--- config.mk ---
export PLATFORM = asap7
export DESIGN_NAME = radio_timing_engine_mc_flat
export DESIGN_NICKNAME = d
export VERILOG_FILES = /design/src/rtl/radio_timing_pkg.sv /design/src/rtl/radio_timing_engine_mc_if.sv /design/src/rtl/rte_channel.sv /design/src/rtl/radio_timing_engine_mc.sv /design/src/flat_wrapper.sv
export SDC_FILE = /design/constraint.sdc
export NUM_CORES = 1
export LEC_CHECK = 0
export ABC_AREA = 1
export BUFFER_PORTS_ARGS = -buffer_cell BUFx2_ASAP7_75t_R
export CAP_MARGIN = 20
export CORE_ASPECT_RATIO = 2
export CORE_MARGIN = 1
export CORE_UTILIZATION = 65
export CORNER = BC
export DETAILED_ROUTE_END_ITERATION = 7
export PLACE_DENSITY = 0.94
export SYNTH_ARGS = -nofsm -noshare
export SYNTH_HDL_FRONTEND = slang
export SYNTH_SLANG_ARGS = --single-unit
export TNS_END_PERCENT = 10
--- constraint.sdc ---
# times in ps, capacitances in fF
create_clock -name ck -period 480 [get_ports ck]
set_clock_uncertainty 5 [all_clocks]
set_input_delay 96 -clock ck [delete_from_list [all_inputs] [get_ports ck]]
set_output_delay 96 -clock ck [all_outputs]
set_load 5 [all_outputs]
--- src/rtl/radio_timing_pkg.sv ---
// Shared types and limits for the multi-channel radio timing engine.
package radio_timing_pkg;

  localparam int unsigned RTE_SYNC_MIN = 2;
  localparam int unsigned RTE_SYNC_MAX = 4;

  typedef enum logic [2:0] {
    StIdle,
    StWaitPll,
    StEnDly,
    StActive,
    StRxDly,
    StRxOn
  } rte_state_e;

endpackage

--- src/rtl/radio_timing_engine_mc_if.sv ---
// Control/status bundle between the source-side controller and the timing engine.
interface radio_timing_engine_mc_if #(
  parameter int unsigned NUM_CH = 2,
  parameter int unsigned CNT_W  = 8
);
  logic              isolateSrc;
  logic [NUM_CH-1:0] pllSettled;
  logic [NUM_CH-1:0] tArstFs;
  logic [NUM_CH-1:0] rxMode;
  logic [CNT_W-1:0]  enDelay;
  logic [CNT_W-1:0]  rxDelay;
  logic [NUM_CH-1:0] radioEnable;
  logic [NUM_CH-1:0] radioRxEn;
  logic              busy;

  modport master (
    output isolateSrc, pllSettled, tArstFs, rxMode, enDelay, rxDelay,
    input  radioEnable, radioRxEn, busy
  );

  modport slave (
    input  isolateSrc, pllSettled, tArstFs, rxMode, enDelay, rxDelay,
    output radioEnable, radioRxEn, busy
  );
endinterface

--- src/rtl/rte_channel.sv ---
// One radio timing channel: sequencing FSM, shared-width delay counter and
// output registers decoded from the next state.
module rte_channel
  import radio_timing_pkg::*;
#(
  parameter int unsigned CNT_W = 8
) (
  input  logic             ck,
  input  logic             arst,
  input  logic             req,
  input  logic             pll,
  input  logic             rx_mode,
  input  logic [CNT_W-1:0] en_delay,
  input  logic [CNT_W-1:0] rx_delay,
  output logic             radio_enable,
  output logic             radio_rx_en,
  output logic             busy
);

  rte_state_e       state_q, state_d;
  logic [CNT_W-1:0] cnt_q, cnt_d;

  // A zero delay bypasses the delay state; otherwise the state exits when
  // the loaded count reaches 1, giving exactly 'delay' cycles in it.
  always_comb begin
    state_d = state_q;
    cnt_d   = cnt_q;
    if (!req) begin
      state_d = StIdle;
    end else if (state_q == StIdle) begin
      state_d = StWaitPll;
    end else if (!pll) begin
      state_d = StWaitPll;
    end else begin
      case (state_q)
        StWaitPll: begin
          if (en_delay == '0) begin
            state_d = StActive;
          end else begin
            state_d = StEnDly;
            cnt_d   = en_delay;
          end
        end
        StEnDly: begin
          if (cnt_q <= CNT_W'(1)) state_d = StActive;
          else                    cnt_d   = cnt_q - CNT_W'(1);
        end
        StActive: begin
          if (rx_mode) begin
            if (rx_delay == '0) begin
              state_d = StRxOn;
            end else begin
              state_d = StRxDly;
              cnt_d   = rx_delay;
            end
          end
        end
        StRxDly: begin
          if (!rx_mode)                state_d = StActive;
          else if (cnt_q <= CNT_W'(1)) state_d = StRxOn;
          else                         cnt_d   = cnt_q - CNT_W'(1);
        end
        StRxOn: begin
          if (!rx_mode) state_d = StActive;
        end
        default: state_d = StIdle;
      endcase
    end
  end

  always_ff @(posedge ck or negedge arst) begin
    if (!arst) begin
      state_q      <= StIdle;
      cnt_q        <= '0;
      radio_enable <= 1'b0;
      radio_rx_en  <= 1'b0;
    end else begin
      state_q      <= state_d;
      cnt_q        <= cnt_d;
      radio_enable <= state_d inside {StActive, StRxDly, StRxOn};
      radio_rx_en  <= (state_d == StRxOn);
    end
  end

  assign busy = (state_q != StIdle);

endmodule

--- src/rtl/radio_timing_engine_mc.sv ---
// Multi-channel radio timing engine: source-domain synchronisers, isolation
// clamp with post-release guard, and NUM_CH independent sequencing channels.
module radio_timing_engine_mc
  import radio_timing_pkg::*;
#(
  parameter int unsigned NUM_CH      = 2,
  parameter int unsigned CNT_W       = 8,
  parameter int unsigned SYNC_STAGES = 2,
  parameter int unsigned GUARD_CYC   = 4
) (
  input logic                    ck,
  input logic                    arst,
  radio_timing_engine_mc_if.slave bus
);

  if (SYNC_STAGES < RTE_SYNC_MIN || SYNC_STAGES > RTE_SYNC_MAX) begin : g_bad_sync
    $error("SYNC_STAGES must be within 2..4");
  end

  localparam int unsigned GuardW = (GUARD_CYC > 0) ? $clog2(GUARD_CYC + 1) : 1;

  logic [SYNC_STAGES-1:0][NUM_CH-1:0] pll_sync_q, req_sync_q;
  logic [GuardW-1:0]                  guard_q, guard_d;
  logic                               iso_q;
  logic                               src_blocked;
  logic [NUM_CH-1:0]                  pll_eff, req_eff;
  logic [NUM_CH-1:0]                  en_vec, rx_vec, ch_busy;

  always_comb begin
    guard_d = guard_q;
    if (iso_q && !bus.isolateSrc) guard_d = GuardW'(GUARD_CYC);
    else if (guard_q != '0)       guard_d = guard_q - GuardW'(1);
  end

  always_ff @(posedge ck or negedge arst) begin
    if (!arst) begin
      pll_sync_q <= '0;
      req_sync_q <= '0;
      guard_q    <= '0;
      iso_q      <= 1'b0;
    end else begin
      pll_sync_q <= {pll_sync_q[SYNC_STAGES-2:0], bus.pllSettled};
      req_sync_q <= {req_sync_q[SYNC_STAGES-2:0], bus.tArstFs};
      guard_q    <= guard_d;
      iso_q      <= bus.isolateSrc;
    end
  end

  // iso_q covers the release cycle itself, before the guard counter has loaded.
  assign src_blocked = bus.isolateSrc | iso_q | (guard_q != '0);
  assign pll_eff     = pll_sync_q[SYNC_STAGES-1] & {NUM_CH{~src_blocked}};
  assign req_eff     = req_sync_q[SYNC_STAGES-1] & {NUM_CH{~src_blocked}};

  for (genvar c = 0; c < NUM_CH; c++) begin : g_ch
    rte_channel #(
      .CNT_W(CNT_W)
    ) u_ch (
      .ck          (ck),
      .arst        (arst),
      .req         (req_eff[c]),
      .pll         (pll_eff[c]),
      .rx_mode     (bus.rxMode[c]),
      .en_delay    (bus.enDelay),
      .rx_delay    (bus.rxDelay),
      .radio_enable(en_vec[c]),
      .radio_rx_en (rx_vec[c]),
      .busy        (ch_busy[c])
    );
  end

  assign bus.radioEnable = en_vec;
  assign bus.radioRxEn   = rx_vec;
  assign bus.busy        = |ch_busy;

endmodule
--- src/flat_wrapper.sv ---
// flat-port wrapper written by rule: the top's interface ports become plain ports
module radio_timing_engine_mc_flat import radio_timing_pkg::*;
#(
  parameter int unsigned NUM_CH      = 2,
  parameter int unsigned CNT_W       = 8,
  parameter int unsigned SYNC_STAGES = 2,
  parameter int unsigned GUARD_CYC   = 4
)
  (ck, arst, bus_isolateSrc, bus_pllSettled, bus_tArstFs, bus_rxMode, bus_enDelay, bus_rxDelay, bus_radioEnable, bus_radioRxEn, bus_busy);
  radio_timing_engine_mc_if #(.NUM_CH(NUM_CH), .CNT_W(CNT_W)) bus_i ();
  input logic ck;
  input logic arst;
  input wire logic [$bits(bus_i.isolateSrc)-1:0] bus_isolateSrc;
  input wire logic [$bits(bus_i.pllSettled)-1:0] bus_pllSettled;
  input wire logic [$bits(bus_i.tArstFs)-1:0] bus_tArstFs;
  input wire logic [$bits(bus_i.rxMode)-1:0] bus_rxMode;
  input wire logic [$bits(bus_i.enDelay)-1:0] bus_enDelay;
  input wire logic [$bits(bus_i.rxDelay)-1:0] bus_rxDelay;
  output wire logic [$bits(bus_i.radioEnable)-1:0] bus_radioEnable;
  output wire logic [$bits(bus_i.radioRxEn)-1:0] bus_radioRxEn;
  output wire logic [$bits(bus_i.busy)-1:0] bus_busy;
  assign bus_i.isolateSrc = bus_isolateSrc;
  assign bus_i.pllSettled = bus_pllSettled;
  assign bus_i.tArstFs = bus_tArstFs;
  assign bus_i.rxMode = bus_rxMode;
  assign bus_i.enDelay = bus_enDelay;
  assign bus_i.rxDelay = bus_rxDelay;
  assign bus_radioEnable = bus_i.radioEnable;
  assign bus_radioRxEn = bus_i.radioRxEn;
  assign bus_busy = bus_i.busy;
  radio_timing_engine_mc #(.NUM_CH(NUM_CH), .CNT_W(CNT_W), .SYNC_STAGES(SYNC_STAGES), .GUARD_CYC(GUARD_CYC)) u_core (.ck(ck), .arst(arst), .bus(bus_i));
endmodule
==> summary.txt <==
Cell Pwr Density -> 4605 nW/µm²
Slowest Stage Delay on Critical Path -> 64 ps
CTS Root Cell -> BUFx4
worst slack at placement -> 212.8 ps
post-synthesis register bit count -> 38
M2 Wirelength -> 230 µm
vias in the first global route -> 3,004
first-pass GRT wire length -> 1.364 mm
Pre-antenna DRT Iters -> 2
WP buf/inv -> 2
sequential fraction of the synthesis area -> 0.3303
Iteration-0 DRC Markers -> 45
global route overflow -> 0
clock latency on the worst-skew pair -> 43 ps
Levels on crit path -> 3
routed len/inst -> 1.664 µm
Leakage -> 25.17 nW
WL final -> 812 µm
TritonCTS Sinks -> 38
vias -> 2,981
Worst Max-Slew Pin Slew -> 146.2 ps
Final Core Density -> 0.7718
post-route cell area -> 50.10 µm²
CP top delay family -> flip-flops
die area -> 105.8 µm²
CP endpoint -> bus_busy
Register-to-Register Setup Slack -> 245 ps
TritonCTS clock tree -> built
Synthesis Warnings -> 1
antenna cell count -> 0
htree depth -> 2
die width -> 7.791 µm
unrepaired setup endpoints after global routing -> no
Die Y -> 13.58 µm
max_cap viols -> 0
CP startpoint -> u_core.g_ch[0].u_ch.state_q[0]
adder-cell share of the synthesized area -> 0
Compound-Gate Fraction of Synth Area -> 0.2334
Routability Congestion -> 0.5316
dpl cell area -> 49.09 µm²
R2R depth -> 7
synth top area cells -> DFFASRHQNx1 (33%), OAI21x1 (12%), NAND2x1 (11%)
Fin Hold WS -> 27.01 ps
DRC viols -> 0
Layout area overhead -> 14.88%
CTS Buffer Depth -> 2
reg-to-reg endpoint -> u_core.g_ch[1].u_ch.cnt_q[4]
Hold Path Origin -> u_core.pll_sync_q[1]
M4 WL -> 62 µm
# Post-CTS Setup Buffers -> 0
Hold Path Class -> flop to flop
Req. time, crit path -> 379 ps
XOR/XNOR share of the synthesized area -> 0.02574
Filler Cell Count -> 306
Yosys top cell area share -> 0.3303
CTS clock-pin slew for the worst setup and hold paths -> 16 ps
Critical Setup Path Class -> flop to output pin
multi-input logic area -> 25.84 µm²
Final ANT Viol Nets -> 0
final cycle utilization of the critical path -> 0.5824
cell total after placement -> 480
core area -> 64.91 µm²
Max Slew Vio Count -> 0
fmax -> 3577 MHz
final setup fails -> 0
layout cell share with drive strength beyond 1 -> 0.1782
M3 routed WL -> 503 µm
Max-slew headroom -> 0.5430
Avg Inst Size Synth -> 0.1290 µm²
crit-path cells -> INVx3 > OR4x1 > BUFx2
IO buf count -> 29
pin count of the biggest net entering global routing -> 39
setup TNS -> 0 ps
Post-CTS Resized -> 0
simple-gate share of the synthesized area -> 0.3333
register area -> 14.41 µm²
most frequent cells in the layout -> NAND2x1 (56), INVx1 (51), OAI21x1 (43)
Hold Crit Depth -> 1
synthesized area -> 43.61 µm²
Crit Reg-Reg Startpoint -> u_core.g_ch[1].u_ch.state_q[2]
total track usage -> 0.1030
TritonCTS buffer count -> 5
Max stage delay cell, worst path -> DFFASRHQNx1
combinational family with the most area after synthesis -> simple AND/OR/NAND/NOR gates
Design Power -> 0.2307 mW
CP startpoint kind -> flop
critical path endpoint category -> output pin
post-synth top area cell -> DFFASRHQNx1
commonest non-fill, non-tap cell in the layout -> NAND2x1
# nets final -> 428
Worst Path Max Fanout -> 10
status -> finished, final reports clean
setup ws final -> 200.5 ps
row cnt -> 42
HPWL Detailed -> 683.8 µm
VDD IR max -> 3.824 mV
starting density of the core -> 0.6718
final hold violations -> 0
vias per cell -> 6.109
# hold bufs at CTS -> 0
minimum clock period -> 279.5 ps
num ports -> 30
Post-Layout Cell Count -> 488
Cell variety after synth -> 29
Mapped Cells -> 338
Worst Path Arrival -> 179 ps
cells by family after synthesis:
family,count (synthesis)
simple gates,144
buf+inv,65
other cells,1
flops,38
compound gates,83
xor+xnor,7
worst min-delay path by stage:
stage                                 to  slack, ps
floorplan           u_core.pll_sync_q[2]         26
global placement    u_core.pll_sync_q[2]         27
detailed placement  u_core.pll_sync_q[3]         27
CTS                 u_core.pll_sync_q[3]         27
global route        u_core.pll_sync_q[3]         29
finish              u_core.pll_sync_q[3]         27
cells in the mapped netlist (all sizes together):
| cell | number |
|---|---|
| NAND2 | 59 |
| INV | 57 |
| NOR2 | 43 |
| OAI21 | 43 |
| DFFASRHQN | 38 |
| AOI21 | 18 |
| NOR3 | 12 |
| AND3 | 10 |
| AND2 | 8 |
| BUF | 8 |
| NAND3 | 7 |
| OA21 | 6 |
| AOI221 | 5 |
| OR4 | 5 |
| XOR2 | 5 |
| AO22 | 4 |
| AOI22 | 3 |
| AO21 | 2 |
| XNOR2 | 2 |
| AOI211 | 1 |
| OA211 | 1 |
| TIEHI | 1 |
final cells by class:
cell class | instances | share of cell area
clock buffers | 7 | 0.01834
well taps | 84 | 0.04889
inverters | 57 | 0.05239
clock inverters | 1 | 0.001746
tie cells | 38 | 0.03318
repair buffers | 29 | 0.04220
multi-input cells | 234 | 0.5157
flip-flops and latches | 38 | 0.2875
report_power, final:
group	total, mW	switching [mW]	internal (mW)
clock network	0.0893	0.0398	0.0495
registers	0.0911	0.00749	0.0836
logic	0.0503	0.0317	0.0186
state kept, by name, indices dropped and copies added, names as in the netlist:
register	cells
u_core.g_ch.u_ch.cnt_q	16
u_core.g_ch.u_ch.radio_enable	2
u_core.g_ch.u_ch.radio_rx_en	2
u_core.g_ch.u_ch.state_q	6
u_core.guard_q	3
u_core.iso_q	1
u_core.pll_sync_q	4
u_core.req_sync_q	4
routing by layer:
layer / GRT usage / up-vias / part of all wire
M2: 0.1832 / 1615 / 0.28
M5: 0.02544 / 0 / 0.018
M1: - / 1179 / -
M4: 0.02293 / 15 / 0.076
M7: 0 / - / 0
M6: 0 / 0 / 0
M3: 0.2585 / 172 / 0.62
No activity file was read; power rests on OpenSTA's default activity.
